Note: the PDK is modified. The flow below ran on IHP SG13G2 with a modified .lib file, in which the cells' delays, pin capacitances and power were randomly rescaled. The results are therefore not those of the original IHP SG13G2. The other PDK files (.lef, .gds, wire RC) are unchanged.

--- config.mk ---
export PLATFORM = ihp-sg13g2
export DESIGN_NAME = pipe_length_to_last
export DESIGN_NICKNAME = d
export VERILOG_FILES = /design/src/rtl/pipe_length_to_last.sv
export SDC_FILE = /design/constraint.sdc
export NUM_CORES = 1
export LEC_CHECK = 0
export BUFFER_PORTS_ARGS = -buffer_cell sg13g2_buf_2
export CAP_MARGIN = 25
export CORE_UTILIZATION = 48
export DETAILED_ROUTE_END_ITERATION = 8
export LIB_FILES = /design/modified/sg13g2_stdcell_typ_1p20V_25C.lib
export PLACE_DENSITY = 0.81
export SKIP_CTS_REPAIR_TIMING = 1
export SKIP_LAST_GASP = 1
export SLEW_MARGIN = 20
export SYNTH_ARGS = -nofsm -noshare
export SYNTH_HDL_FRONTEND = slang
export SYNTH_SLANG_ARGS = --single-unit
--- constraint.sdc ---
create_clock -name CLK -period 1.64 [get_ports CLK]
set_clock_uncertainty 0.05 [all_clocks]
set_input_delay 0.246 -clock CLK [delete_from_list [all_inputs] [get_ports CLK]]
set_output_delay 0.246 -clock CLK [all_outputs]
set_load 0.1 [all_outputs]
--- src/rtl/pipe_length_to_last.sv ---
`default_nettype none
// ============================================================================
// Module      : pipe_length_to_last
// Description : Converts a length-framed beat stream (beat count carried on
//               the first beat) into a last-flagged beat stream. A 2-entry
//               {data,last} FIFO decouples the two sides so both run at full
//               rate with a registered in_ready.
// Revision    : 1.0 - initial release
// ============================================================================
module pipe_length_to_last #(
  parameter int DATA_WIDTH = 128,
  parameter int LEN_WIDTH  = 16
) (
  input  logic                  CLK,
  input  logic                  RST,
  input  logic                  in_valid,
  output logic                  in_ready,
  input  logic [DATA_WIDTH-1:0] in_data,
  input  logic [LEN_WIDTH-1:0]  in_length,
  output logic                  out_valid,
  input  logic                  out_ready,
  output logic [DATA_WIDTH-1:0] out_data,
  output logic                  out_last,
  output logic [31:0]           pkt_count,
  output logic                  len_zero_err
);

  localparam logic [LEN_WIDTH-1:0] c_len_zero = '0;
  localparam logic [LEN_WIDTH-1:0] c_len_one  = {{(LEN_WIDTH-1){1'b0}}, 1'b1};

  typedef enum logic [0:0] {
    S_IDLE = 1'b0,
    S_BODY = 1'b1
  } state_t;

  state_t                r_state;
  state_t                w_state_nxt;
  logic [LEN_WIDTH-1:0]  r_remaining;
  logic [LEN_WIDTH-1:0]  w_remaining_nxt;
  logic                  w_tag_last;
  logic                  w_len_zero;

  logic [DATA_WIDTH-1:0] r_mem_data [0:1];
  logic [1:0]            r_mem_last;
  logic                  r_wr_ptr;
  logic                  r_rd_ptr;
  logic [1:0]            r_count;
  logic [1:0]            w_count_nxt;
  logic                  r_in_ready;
  logic [31:0]           r_pkt_count;
  logic                  r_len_zero_err;

  logic                  w_wr;
  logic                  w_rd;

  assign w_wr = in_valid & r_in_ready;
  assign w_rd = (r_count != 2'd0) & out_ready;

  // Framing FSM state register; only moves on an accepted input beat.
  always_ff @(posedge CLK) begin
    if (RST) begin
      r_state     <= S_IDLE;
      r_remaining <= c_len_zero;
    end else begin
      r_state     <= w_state_nxt;
      r_remaining <= w_remaining_nxt;
    end
  end

  // Next-state and last-tag decode; a zero length is framed as a 1-beat packet.
  always_comb begin
    w_state_nxt     = r_state;
    w_remaining_nxt = r_remaining;
    w_tag_last      = 1'b0;
    w_len_zero      = 1'b0;
    case (r_state)
      S_IDLE: begin
        w_tag_last = (in_length <= c_len_one);
        w_len_zero = (in_length == c_len_zero);
        if (w_wr && (in_length > c_len_one)) begin
          w_state_nxt     = S_BODY;
          w_remaining_nxt = in_length - c_len_one;
        end
      end
      S_BODY: begin
        w_tag_last = (r_remaining == c_len_one);
        if (w_wr) begin
          w_remaining_nxt = r_remaining - c_len_one;
          if (r_remaining == c_len_one) begin
            w_state_nxt = S_IDLE;
          end
        end
      end
      default: begin
        w_state_nxt     = S_IDLE;
        w_remaining_nxt = c_len_zero;
      end
    endcase
  end

  // Occupancy bookkeeping; a full FIFO never sees a write because in_ready is low.
  always_comb begin
    w_count_nxt = r_count;
    case ({w_wr, w_rd})
      2'b10:   w_count_nxt = r_count + 2'd1;
      2'b01:   w_count_nxt = r_count - 2'd1;
      default: w_count_nxt = r_count;
    endcase
  end

  // FIFO storage and pointers; in_ready is registered from the next occupancy.
  always_ff @(posedge CLK) begin
    if (RST) begin
      r_mem_data[0] <= '0;
      r_mem_data[1] <= '0;
      r_mem_last    <= 2'b00;
      r_wr_ptr      <= 1'b0;
      r_rd_ptr      <= 1'b0;
      r_count       <= 2'd0;
      r_in_ready    <= 1'b0;
    end else begin
      if (w_wr) begin
        r_mem_data[r_wr_ptr] <= in_data;
        r_mem_last[r_wr_ptr] <= w_tag_last;
        r_wr_ptr             <= ~r_wr_ptr;
      end
      if (w_rd) begin
        r_rd_ptr <= ~r_rd_ptr;
      end
      r_count    <= w_count_nxt;
      r_in_ready <= (w_count_nxt != 2'd2);
    end
  end

  // Packet counter on emitted last beats, and sticky zero-length flag.
  always_ff @(posedge CLK) begin
    if (RST) begin
      r_pkt_count    <= 32'd0;
      r_len_zero_err <= 1'b0;
    end else begin
      if (w_rd && r_mem_last[r_rd_ptr]) begin
        r_pkt_count <= r_pkt_count + 32'd1;
      end
      if (w_wr && (r_state == S_IDLE) && w_len_zero) begin
        r_len_zero_err <= 1'b1;
      end
    end
  end

  assign in_ready     = r_in_ready;
  assign out_valid    = (r_count != 2'd0);
  assign out_data     = r_mem_data[r_rd_ptr];
  assign out_last     = r_mem_last[r_rd_ptr];
  assign pkt_count    = r_pkt_count;
  assign len_zero_err = r_len_zero_err;

endmodule
`default_nettype wire

--- ihp-sg13g2_excerpts/config.mk ---
# Some lines of ihp-sg13g2/config.mk
# The design's config.mk overrides what is set with ?=.
export DONT_USE_CELLS += \
sg13g2_lgcp_1 \
sg13g2_sighold \
sg13g2_slgcp_1 \
sg13g2_dfrbp_2
export CORE_MARGIN ?= 17.5
export PLACE_DENSITY ?= 0.65
export MIN_ROUTING_LAYER    ?= Metal2
export MAX_ROUTING_LAYER    ?= Metal5
--- ihp-sg13g2_excerpts/tech.lef ---
# Some lines of ihp-sg13g2/lef/sg13g2_tech.lef
LAYER Metal2
  TYPE ROUTING ;
  DIRECTION VERTICAL ;
  PITCH 0.48 ;
  WIDTH 0.20 ;
END Metal2
LAYER Metal3
  TYPE ROUTING ;
  DIRECTION HORIZONTAL ;
  PITCH 0.42 ;
  WIDTH 0.20 ;
END Metal3
LAYER Metal4
  TYPE ROUTING ;
  DIRECTION VERTICAL ;
  PITCH 0.48 ;
  WIDTH 0.20 ;
END Metal4
LAYER Metal5
  TYPE ROUTING ;
  DIRECTION HORIZONTAL ;
  PITCH 0.42 ;
  WIDTH 0.20 ;
END Metal5
# Some lines of ihp-sg13g2/lef/sg13g2_stdcell.lef
SITE CoreSite
  CLASS CORE ;
  SIZE 0.48 BY 3.78 ;
END CoreSite
--- ihp-sg13g2_excerpts/setRC.tcl ---
# Some lines of ihp-sg13g2/setRC.tcl
# Resistance in kohm and capacitance in pF, per um of wire. Final timing uses extracted values instead.
set_layer_rc -layer Metal2 -resistance 2.53519E-03 -capacitance 1.69121E-04
set_layer_rc -layer Metal3 -resistance 1.54329E-03 -capacitance 1.82832E-04
set_layer_rc -layer Metal4 -resistance 6.31424E-04 -capacitance 1.66454E-04
set_layer_rc -layer Metal5 -resistance 6.84051E-04 -capacitance 8.57431E-05
set_wire_rc -signal -resistance 2.07259E-03 -capacitance 1.73072E-04
set_wire_rc -clock -resistance 2.48603E-03 -capacitance 1.44812E-04
--- ihp-sg13g2_excerpts/modified/cells.lib ---
/* modified .lib (not the original values) */
/* Excerpt of the modified library that the flow read. It holds, for a selection of cell families,
   the type with the most instances after synthesis. Some cells of the worst setup path after
   synthesis are included. Some of that path's arcs have their delay table, with only the index
   points near the path's slews and loads. Where several tables fit an arc's edges, the slowest sets
   its delay; tables that set no delay on this path are left out. Further tables are examples, with
   their first few index points only. Other cells, attributes and tables are omitted. */
/* /design/modified/sg13g2_stdcell_typ_1p20V_25C.lib (modified) */
library (sg13g2_stdcell_typ_1p20V_25C) {
  delay_model : table_lookup;
  capacitive_load_unit (1,pf);
  leakage_power_unit : "1pW";
  time_unit : "1ns";
  voltage_unit : "1V";
  nom_voltage : 1.2;
  power_lut_template (POWER_7x7ds1) {
    variable_1 : input_transition_time;
    variable_2 : total_output_net_capacitance;
  }
  lu_table_template (TIMING_DELAY_7x7ds1) {
    variable_1 : input_net_transition;
    variable_2 : total_output_net_capacitance;
  }
  power_lut_template (passive_POWER_7x1ds1) {
    variable_1 : input_transition_time;
  }
  cell (sg13g2_a22oi_1) {
    area : 10.8486;
    cell_leakage_power : 122.201;
    pin (Y) {
      direction : "output";
      function : "!((A1*A2)+(B1*B2))";
      timing () {
        related_pin : "A1";
        timing_sense : negative_unate;
        timing_type : combinational;
        cell_rise (TIMING_DELAY_7x7ds1) {
          index_1 ("0.0186, 0.0966, 0.174");
          index_2 ("0.001, 0.0234, 0.039");
          values ( \
            "0.039475, 0.135452, 0.201291", \
            "0.0598804, 0.159765, 0.225877", \
            "0.0720149, 0.180003, 0.246706" \
          );
        }
      }
      internal_power () {
        related_pin : "B2";
        rise_power (POWER_7x7ds1) {
          index_1 ("0.0186, 0.0966");
          index_2 ("0.001, 0.0234, 0.039");
          values ( \
            "0.00292965, 0.00320629, 0.00319294", \
            "0.00262985, 0.00295029, 0.00301869" \
          );
        }
      }
    }
    pin (A1) {
      direction : "input";
      capacitance : 0.00263807;
    }
    pin (A2) {
      direction : "input";
      capacitance : 0.00263134;
    }
    pin (B1) {
      direction : "input";
      capacitance : 0.00258219;
    }
    pin (B2) {
      direction : "input";
      capacitance : 0.00256308;
    }
  }
  cell (sg13g2_and2_1) {
    area : 9.072;
    cell_leakage_power : 101.831;
    pin (X) {
      direction : "output";
      function : "(A*B)";
      timing () {
        related_pin : "A";
        timing_sense : positive_unate;
        timing_type : combinational;
        cell_rise (TIMING_DELAY_7x7ds1) {
          index_1 ("0.0966, 0.174, 0.3294");
          index_2 ("0.001, 0.0234");
          values ( \
            "0.0738654, 0.126184", \
            "0.0897082, 0.142646", \
            "0.112099, 0.167225" \
          );
        }
      }
    }
    pin (A) {
      direction : "input";
      capacitance : 0.00241543;
    }
    pin (B) {
      direction : "input";
      capacitance : 0.00240931;
    }
  }
  cell (sg13g2_buf_1) {
    area : 7.2576;
    cell_leakage_power : 83.8409;
    pin (X) {
      direction : "output";
      function : "A";
    }
    pin (A) {
      direction : "input";
      capacitance : 0.00239919;
    }
  }
  cell (sg13g2_buf_8) {
    area : 23.5872;
    pin (X) {
      direction : "output";
      function : "A";
      timing () {
        related_pin : "A";
        timing_sense : positive_unate;
        timing_type : combinational;
        cell_rise (TIMING_DELAY_7x7ds1) {
          index_1 ("0.0186, 0.0966");
          index_2 ("0.001, 0.1872");
          values ( \
            "0.0446963, 0.102969", \
            "0.0749428, 0.134156" \
          );
        }
      }
    }
    pin (A) {
      direction : "input";
      capacitance : 0.00907973;
    }
  }
  cell (sg13g2_dfrbpq_1) {
    area : 48.9888;
    cell_leakage_power : 306.31;
    pin (Q) {
      direction : "output";
      function : "IQ";
      timing () {
        related_pin : "CLK";
        timing_sense : non_unate;
        timing_type : rising_edge;
        cell_rise (TIMING_DELAY_7x7ds1) {
          index_1 ("0.0186, 0.0966");
          index_2 ("0.108, 0.18");
          values ( \
            "0.323962, 0.465377", \
            "0.35093, 0.492435" \
          );
        }
      }
    }
    pin (CLK) {
      direction : "input";
      capacitance : 0.00296356;
      internal_power () {
        rise_power (passive_POWER_7x1ds1) {
          index_1 ("0.0186, 0.0966");
          values ( \
            "0.0125934, 0.012153" \
          );
        }
      }
    }
    pin (D) {
      direction : "input";
      capacitance : 0.00151899;
    }
    pin (RESET_B) {
      direction : "input";
      capacitance : 0.00544273;
    }
    ff (IQ,IQN) {
      clear : "RESET_B'";
      clocked_on : "CLK";
      next_state : "D";
    }
  }
  cell (sg13g2_inv_1) {
    area : 5.4432;
    cell_leakage_power : 43.4722;
    pin (Y) {
      direction : "output";
      function : "!(A)";
      timing () {
        related_pin : "A";
        timing_sense : negative_unate;
        timing_type : combinational;
        cell_rise (TIMING_DELAY_7x7ds1) {
          index_1 ("0.0186, 0.0966, 0.174");
          index_2 ("0.001, 0.0234");
          values ( \
            "0.0156292, 0.0645216", \
            "0.0302734, 0.096808", \
            "0.0375891, 0.122383" \
          );
        }
      }
    }
    pin (A) {
      direction : "input";
      capacitance : 0.00217926;
    }
  }
  cell (sg13g2_mux2_1) {
    area : 18.144;
    cell_leakage_power : 234.022;
    pin (X) {
      direction : "output";
      function : "(!S*A0)+(S*A1)";
      timing () {
        related_pin : "S";
        timing_sense : negative_unate;
        timing_type : combinational;
        when : "(A0 * !A1)";
        cell_rise (TIMING_DELAY_7x7ds1) {
          index_1 ("0.0186, 0.0966, 0.174");
          index_2 ("0.001, 0.0234");
          values ( \
            "0.106317, 0.17002", \
            "0.136954, 0.200752", \
            "0.156007, 0.219782" \
          );
        }
      }
      internal_power () {
        related_pin : "S";
        rise_power (POWER_7x7ds1) {
          index_1 ("0.0186, 0.0966");
          index_2 ("0.001, 0.0234");
          values ( \
            "0.00744295, 0.00775504", \
            "0.00736805, 0.00766432" \
          );
        }
      }
    }
    pin (A0) {
      direction : "input";
      capacitance : 0.00261372;
    }
    pin (A1) {
      direction : "input";
      capacitance : 0.00271153;
    }
    pin (S) {
      direction : "input";
      capacitance : 0.00474729;
    }
  }
  cell (sg13g2_nand3_1) {
    area : 9.072;
    cell_leakage_power : 95.0314;
    pin (Y) {
      direction : "output";
      function : "!(A*B*C)";
      timing () {
        related_pin : "C";
        timing_sense : negative_unate;
        timing_type : combinational;
        cell_fall (TIMING_DELAY_7x7ds1) {
          index_1 ("0.0186, 0.0966, 0.174");
          index_2 ("0.001, 0.0234, 0.039");
          values ( \
            "0.0640092, 0.215615, 0.319696", \
            "0.09284, 0.250615, 0.355254", \
            "0.111876, 0.280205, 0.386223" \
          );
        }
      }
    }
    pin (A) {
      direction : "input";
      capacitance : 0.00322534;
    }
    pin (B) {
      direction : "input";
      capacitance : 0.00337063;
    }
    pin (C) {
      direction : "input";
      capacitance : 0.00333667;
    }
  }
  cell (sg13g2_nor2_1) {
    area : 7.2576;
    cell_leakage_power : 100.337;
    pin (Y) {
      direction : "output";
      function : "!(A+B)";
    }
    pin (A) {
      direction : "input";
      capacitance : 0.00285824;
    }
    pin (B) {
      direction : "input";
      capacitance : 0.00274392;
    }
  }
  cell (sg13g2_nor4_2) {
    area : 21.7728;
    pin (Y) {
      direction : "output";
      function : "!(A+B+C+D)";
      timing () {
        related_pin : "A";
        timing_sense : negative_unate;
        timing_type : combinational;
        cell_rise (TIMING_DELAY_7x7ds1) {
          index_1 ("0.174, 0.3294, 0.6408");
          index_2 ("0.001, 0.0468, 0.078");
          values ( \
            "0.0935215, 0.263309, 0.376313", \
            "0.107322, 0.284244, 0.397618", \
            "0.123364, 0.319427, 0.43642" \
          );
        }
      }
    }
    pin (A) {
      direction : "input";
      capacitance : 0.00541335;
    }
    pin (B) {
      direction : "input";
      capacitance : 0.00537413;
    }
    pin (C) {
      direction : "input";
      capacitance : 0.00533174;
    }
    pin (D) {
      direction : "input";
      capacitance : 0.00520193;
    }
  }
  cell (sg13g2_o21ai_1) {
    area : 9.072;
    cell_leakage_power : 96.2464;
    pin (Y) {
      direction : "output";
      function : "!((A1+A2)*B1)";
      timing () {
        related_pin : "A1";
        timing_sense : negative_unate;
        timing_type : combinational;
        cell_rise (TIMING_DELAY_7x7ds1) {
          index_1 ("0.0186, 0.0966, 0.174");
          index_2 ("0.001, 0.0234, 0.039");
          values ( \
            "0.0521364, 0.174429, 0.258168", \
            "0.0743717, 0.199705, 0.283664", \
            "0.0888295, 0.221337, 0.305603" \
          );
        }
      }
    }
    pin (A1) {
      direction : "input";
      capacitance : 0.0032704;
    }
    pin (A2) {
      direction : "input";
      capacitance : 0.00324038;
    }
    pin (B1) {
      direction : "input";
      capacitance : 0.00311334;
    }
  }
  cell (sg13g2_or3_1) {
    area : 12.7008;
    cell_leakage_power : 68.2769;
    pin (X) {
      direction : "output";
      function : "(A+B+C)";
      timing () {
        related_pin : "A";
        timing_sense : positive_unate;
        timing_type : combinational;
        cell_rise (TIMING_DELAY_7x7ds1) {
          index_1 ("0.0186, 0.0966");
          index_2 ("0.001, 0.0234");
          values ( \
            "0.0387338, 0.0793182", \
            "0.0632652, 0.104086" \
          );
        }
      }
    }
    pin (A) {
      direction : "input";
      capacitance : 0.00293148;
    }
    pin (B) {
      direction : "input";
      capacitance : 0.00285622;
    }
    pin (C) {
      direction : "input";
      capacitance : 0.00271548;
    }
  }
  cell (sg13g2_tiehi) {
    area : 7.2576;
    cell_leakage_power : 54.0015;
    pin (L_HI) {
      direction : "output";
      function : "1";
    }
  }
  cell (sg13g2_xor2_1) {
    area : 14.5152;
    cell_leakage_power : 112.738;
    pin (X) {
      direction : "output";
      function : "(A^B)";
      timing () {
        related_pin : "A";
        timing_sense : non_unate;
        timing_type : combinational;
        cell_rise (TIMING_DELAY_7x7ds1) {
          index_1 ("0.0186, 0.0966, 0.174");
          index_2 ("0.001, 0.0234");
          values ( \
            "0.0428701, 0.139187", \
            "0.0637579, 0.16335", \
            "0.0765405, 0.18369" \
          );
        }
      }
    }
    pin (A) {
      direction : "input";
      capacitance : 0.0042515;
    }
    pin (B) {
      direction : "input";
      capacitance : 0.00380035;
    }
  }
}
Results with the modified .lib:
* Use of the excerpt's cells after synthesis
** Cells by type
- dfrbpq_1 :: count 314, area 15382.5 um^2
- inv_1 :: count 272, area 1480.6 um^2
- a22oi_1 :: count 263, area 2853.2 um^2
- mux2_1 :: count 132, area 2395.0 um^2
- buf_1 :: count 92, area 667.7 um^2
- nor2_1 :: count 59, area 428.2 um^2
- xor2_1 :: count 24, area 348.4 um^2
- nand3_1 :: count 24, area 217.7 um^2
- o21ai_1 :: count 24, area 217.7 um^2
- and2_1 :: count 11, area 99.8 um^2
- nor4_2 :: count 3, area 65.3 um^2
- or3_1 :: count 3, area 38.1 um^2
- buf_8 :: count 2, area 47.2 um^2
- tiehi :: count 1, area 7.3 um^2
- other types (17) :: count 129, area 1384.4 um^2
- total :: count 1353, area 25633.0 um^2

* Worst setup path after synthesis, arc by arc
OpenSTA, ideal clock, no wires.
** Launch
- Kind :: reg-to-reg
- Launch clock arrival :: 0.0000 ns
** Arcs
- dfrbpq_1 :: timing arc CLK->Q, edge in and out rise->rise, input transition 0.0000 ns, output load 0.1154 pF, arc delay 0.3321 ns, output arrival 0.3321 ns
- and2_1 :: timing arc B->X, edge in and out rise->rise, input transition 0.3351 ns, output load 0.0035 pF, arc delay 0.1217 ns, output arrival 0.4537 ns
- nand4_1 :: timing arc D->Y, edge in and out rise->fall, input transition 0.0293 ns, output load 0.0176 pF, arc delay 0.2447 ns, output arrival 0.6984 ns
- nor4_2 :: timing arc A->Y, edge in and out fall->rise, input transition 0.2619 ns, output load 0.0194 pF, arc delay 0.1712 ns, output arrival 0.8696 ns
- and2_1 :: timing arc A->X, edge in and out rise->rise, input transition 0.1450 ns, output load 0.0092 pF, arc delay 0.1032 ns, output arrival 0.9728 ns
- buf_8 :: timing arc A->X, edge in and out rise->rise, input transition 0.0405 ns, output load 0.0132 pF, arc delay 0.0570 ns, output arrival 1.0298 ns
- nand3_1 :: timing arc C->Y, edge in and out rise->fall, input transition 0.0170 ns, output load 0.0047 pF, arc delay 0.0885 ns, output arrival 1.1182 ns
- mux2_1 :: timing arc S->X, edge in and out fall->rise, input transition 0.1262 ns, output load 0.0015 pF, arc delay 0.1457 ns, output arrival 1.2639 ns
** End of the path
- Data arrival time :: 1.2639 ns
- Data required time :: 1.5068 ns
- Path slack :: 0.2429 ns

Results with the modified .lib:
==> impl_metrics.json <==
{
  "status": "finished clean",
  "nNetsFinal": 2223,
  "rsz0062_at_grt": "no",
  "fin_crit_sh_pct": 89.6,
  "path_clk_slew_ns": 0.02,
  "synth_top_area_share_pct": 60.0,
  "leakage_nw": 1230,
  "drt-total-wl_mm": 56.5,
  "synth_comb_area_leader": "compound AO/OA/AOI/OAI gates",
  "ys.flop_type": "dfrbpq_1",
  "hold_depth": 3,
  "max_freq_mhz": 680,
  "clk_latency_ns": 0.24,
  "die_w_um": 266,
  "dr.pass1.iters": 5,
  "n_antenna_cell": 0,
  "grt_usage_pct": 10.1,
  "numCtsBuffers": 49,
  "synth_xor_area_share_pct": 2.55,
  "critical_path.top_delay_family": "buffers and inverters",
  "core_um2": 52300,
  "slew_headroom_pct": 86.6,
  "dpl.hpwl_mm": 44.3,
  "drcViolationCount": 0,
  "yosysTopAreaCell": "dfrbpq_1",
  "arrival_ns": 1.17,
  "antenna_found_initial": 0,
  "avgSynthCellArea_um2": 19.0,
  "crit_required_ns": 1.34,
  "cts_max_path_buffers": 3,
  "final_area_um2": 33300,
  "seq_area_frac_synth_pct": 60.0,
  "hp-class": "in2reg",
  "placementRows": 60,
  "clock_sinks": 314,
  "ys_seq_elements": 314,
  "finalPower_mw": 19.6,
  "nWellTaps": 0,
  "pre_cts_ws_ns": 0.298,
  "hold_slack_ns": 0.0840,
  "cts-root-buf": "buf_8",
  "synth_cell_type_count": 31,
  "crit_type": "reg2out",
  "synth_compound_area_share_pct": 13.3,
  "synth_warnings": 1,
  "drv_fanout": 0,
  "synth-simple-area-share_pct": 6.09,
  "start_kind": "register",
  "placed_area_um2": 31300,
  "setup_viol": 0,
  "grt_max_degree": 9,
  "timing.final.hold_violations": 0,
  "min_to": "r_mem_data[0][25]",
  "tns_ns": 0,
  "syn_inst": 1353,
  "syn_to_final_growth_pct": 30.0,
  "portBuffers": 311,
  "crit_path_max_fanout": 8,
  "drive_gt1_share_pct": 18.7,
  "drtIter0Drc": 677,
  "grt-ovfl-total": 0,
  "timing.final.ws_setup_ns": 0.170,
  "reg2regPathDepth": 6,
  "boundaryPins": 312,
  "die_area_um2": 70800,
  "htreeDepth": 3,
  "synth_area_leaders": "dfrbpq_1 (60%), a22oi_1 (11%), mux2_1 (9.3%)",
  "netlist_area_um2": 25600,
  "grt_pass1_vias": 12100,
  "r2r_slack_ns": 0.34,
  "vias": 11600,
  "maxCapViolations": 0,
  "start_util_pct": 49.1,
  "min_from": "in_data[25]",
  "fin_crit_ns": 1.47,
  "cpPeakStageDelay_ns": 0.23,
  "wl_metal2_mm": 29.6,
  "worst_pin_slew_ns": 0.337,
  "wl_per_cell_um": 27.2,
  "fp.dieH_um": 266,
  "ant_nets": 0,
  "nFillCells": 2493,
  "grt_pass1_wl_mm": 84.5,
  "crit_path_frequent_cell": "buf_1",
  "powerDensity_nw_per_um2": 587,
  "place.gp.congestion": 0.539,
  "cp_slowest_cell": "dfrbpq_1",
  "r2r-end": "pkt_count[31]",
  "muxShareOfSynthArea_pct": 9.42,
  "via_per_inst": 5.61,
  "rr_startpoint": "r_rd_ptr",
  "crit_chain": "buf_1 > buf_1 > mux2_1 > buf_2",
  "cts_tree": "done",
  "worst-path-buf-inv": 3,
  "vdd_drop_max_v": 0.00590,
  "dr_wl_metal4_mm": 1.50,
  "wl_metal3_mm": 25.4,
  "cp-end-kind": "primary output",
  "drv_slew": 0
}
-- per-stage QoR --
step | instances | utilization (%)
final | 2074 | 63.8
after global routing | 2074 | 63.8
after CTS | 2074 | 63.8
after detailed placement | 2024 | 59.8
after global placement | 2024 | 59.8
after floorplan | 1666 | -
-- cells in the final DEF (no fill, tap or decap), drive strengths merged, types with 4 or more instances in the layout --
master	synthesis	routed
nand3	24	24
o21ai	24	24
a21o	6	6
a21oi	22	22
inv	272	272
nor2b	5	5
a22oi	263	263
buf	95	503
nor2	59	59
nand4	11	11
a221oi	4	4
nor4	8	8
nand2	21	21
tiehi	1	314
dfrbpq	314	314
xnor2	21	21
xor2	24	24
nor3	17	17
and2	11	11
and4	5	5
mux2	133	133
-- state kept, by name, summed over array words and instances, names as in the netlist, named ones only --
name	cells
r_rd_ptr	1
pkt_count	32
r_state	1
len_zero_err	1
in_ready	1
r_mem_last	2
r_count	2
r_wr_ptr	1
r_mem_data	256
r_remaining	16
-- worst min-delay path: stages --
cell     delay (ns)
buf_2          0.05
a22oi_1        0.04
inv_1          0.02
-- kinds of logic after synthesis --
family                 Yosys count
AO/OA/AOI/OAI                  319
multiplexers                   133
XOR/XNOR                        45
flip-flops                     314
AND/OR/NAND/NOR                174
buffers and inverters          367
other                            1
-- area by class of cell --
class	instances	area (µm²)	area share [%]
clock buffers	50	2070	6.21
tie cells	314	2280	6.83
repair buffers	453	4090	12.3
multi-input cells	671	8040	24.1
flip-flops and latches	314	15400	46.1
inverters	272	1480	4.44
-- cells in the mapped netlist (2+ instances only) --
| cell | number |
|---|---|
| nor2_1 | 59 |
| or4_1 | 2 |
| xor2_1 | 24 |
| o21ai_1 | 24 |
| and2_1 | 11 |
| a22oi_1 | 263 |
| and3_1 | 2 |
| nand3_1 | 24 |
| buf_8 | 2 |
| mux2_1 | 132 |
| a221oi_1 | 4 |
| nand4_1 | 11 |
| dfrbpq_1 | 314 |
| or3_1 | 3 |
| nor2b_1 | 5 |
| inv_1 | 272 |
| buf_1 | 92 |
| nor4_2 | 3 |
| nor4_1 | 5 |
| xnor2_1 | 21 |
| or2_1 | 2 |
| a21o_1 | 6 |
| and4_1 | 5 |
| nand2_1 | 21 |
| a21oi_1 | 22 |
| nand2b_1 | 3 |
| nor3_1 | 17 |
-- report_power, final --
group | switching, mW | internal [mW]
Combinational | 1.41 | 0.567
Sequential | 0.105 | 12.3
Clock | 2.29 | 2.95
-- how the worst max path moves through the flow --
stage	slack [ns]	depth (start not counted)	endpoint
floorplan	0.24	7	pkt_count[31]
global placement	0.36	6	pkt_count[31]
detailed placement	0.30	7	r_remaining[14]
CTS	0.12	4	out_data[106]
global route	0.05	4	out_data[106]
finish	0.17	4	out_data[77]
-- layer usage --
| metal | track usage, % | part of all wire (%) | vias up |
|---|---|---|---|
| Metal3 | 16.0 | 45 | 279 |
| Metal1 | - | - | 6011 |
| Metal2 | 25.0 | 52 | 5336 |
| Metal4 | 0.134 | 2.7 | 12 |
| Metal5 | 0 | 0.10 | - |
Note: power is estimated with default switching activity, not from simulation.
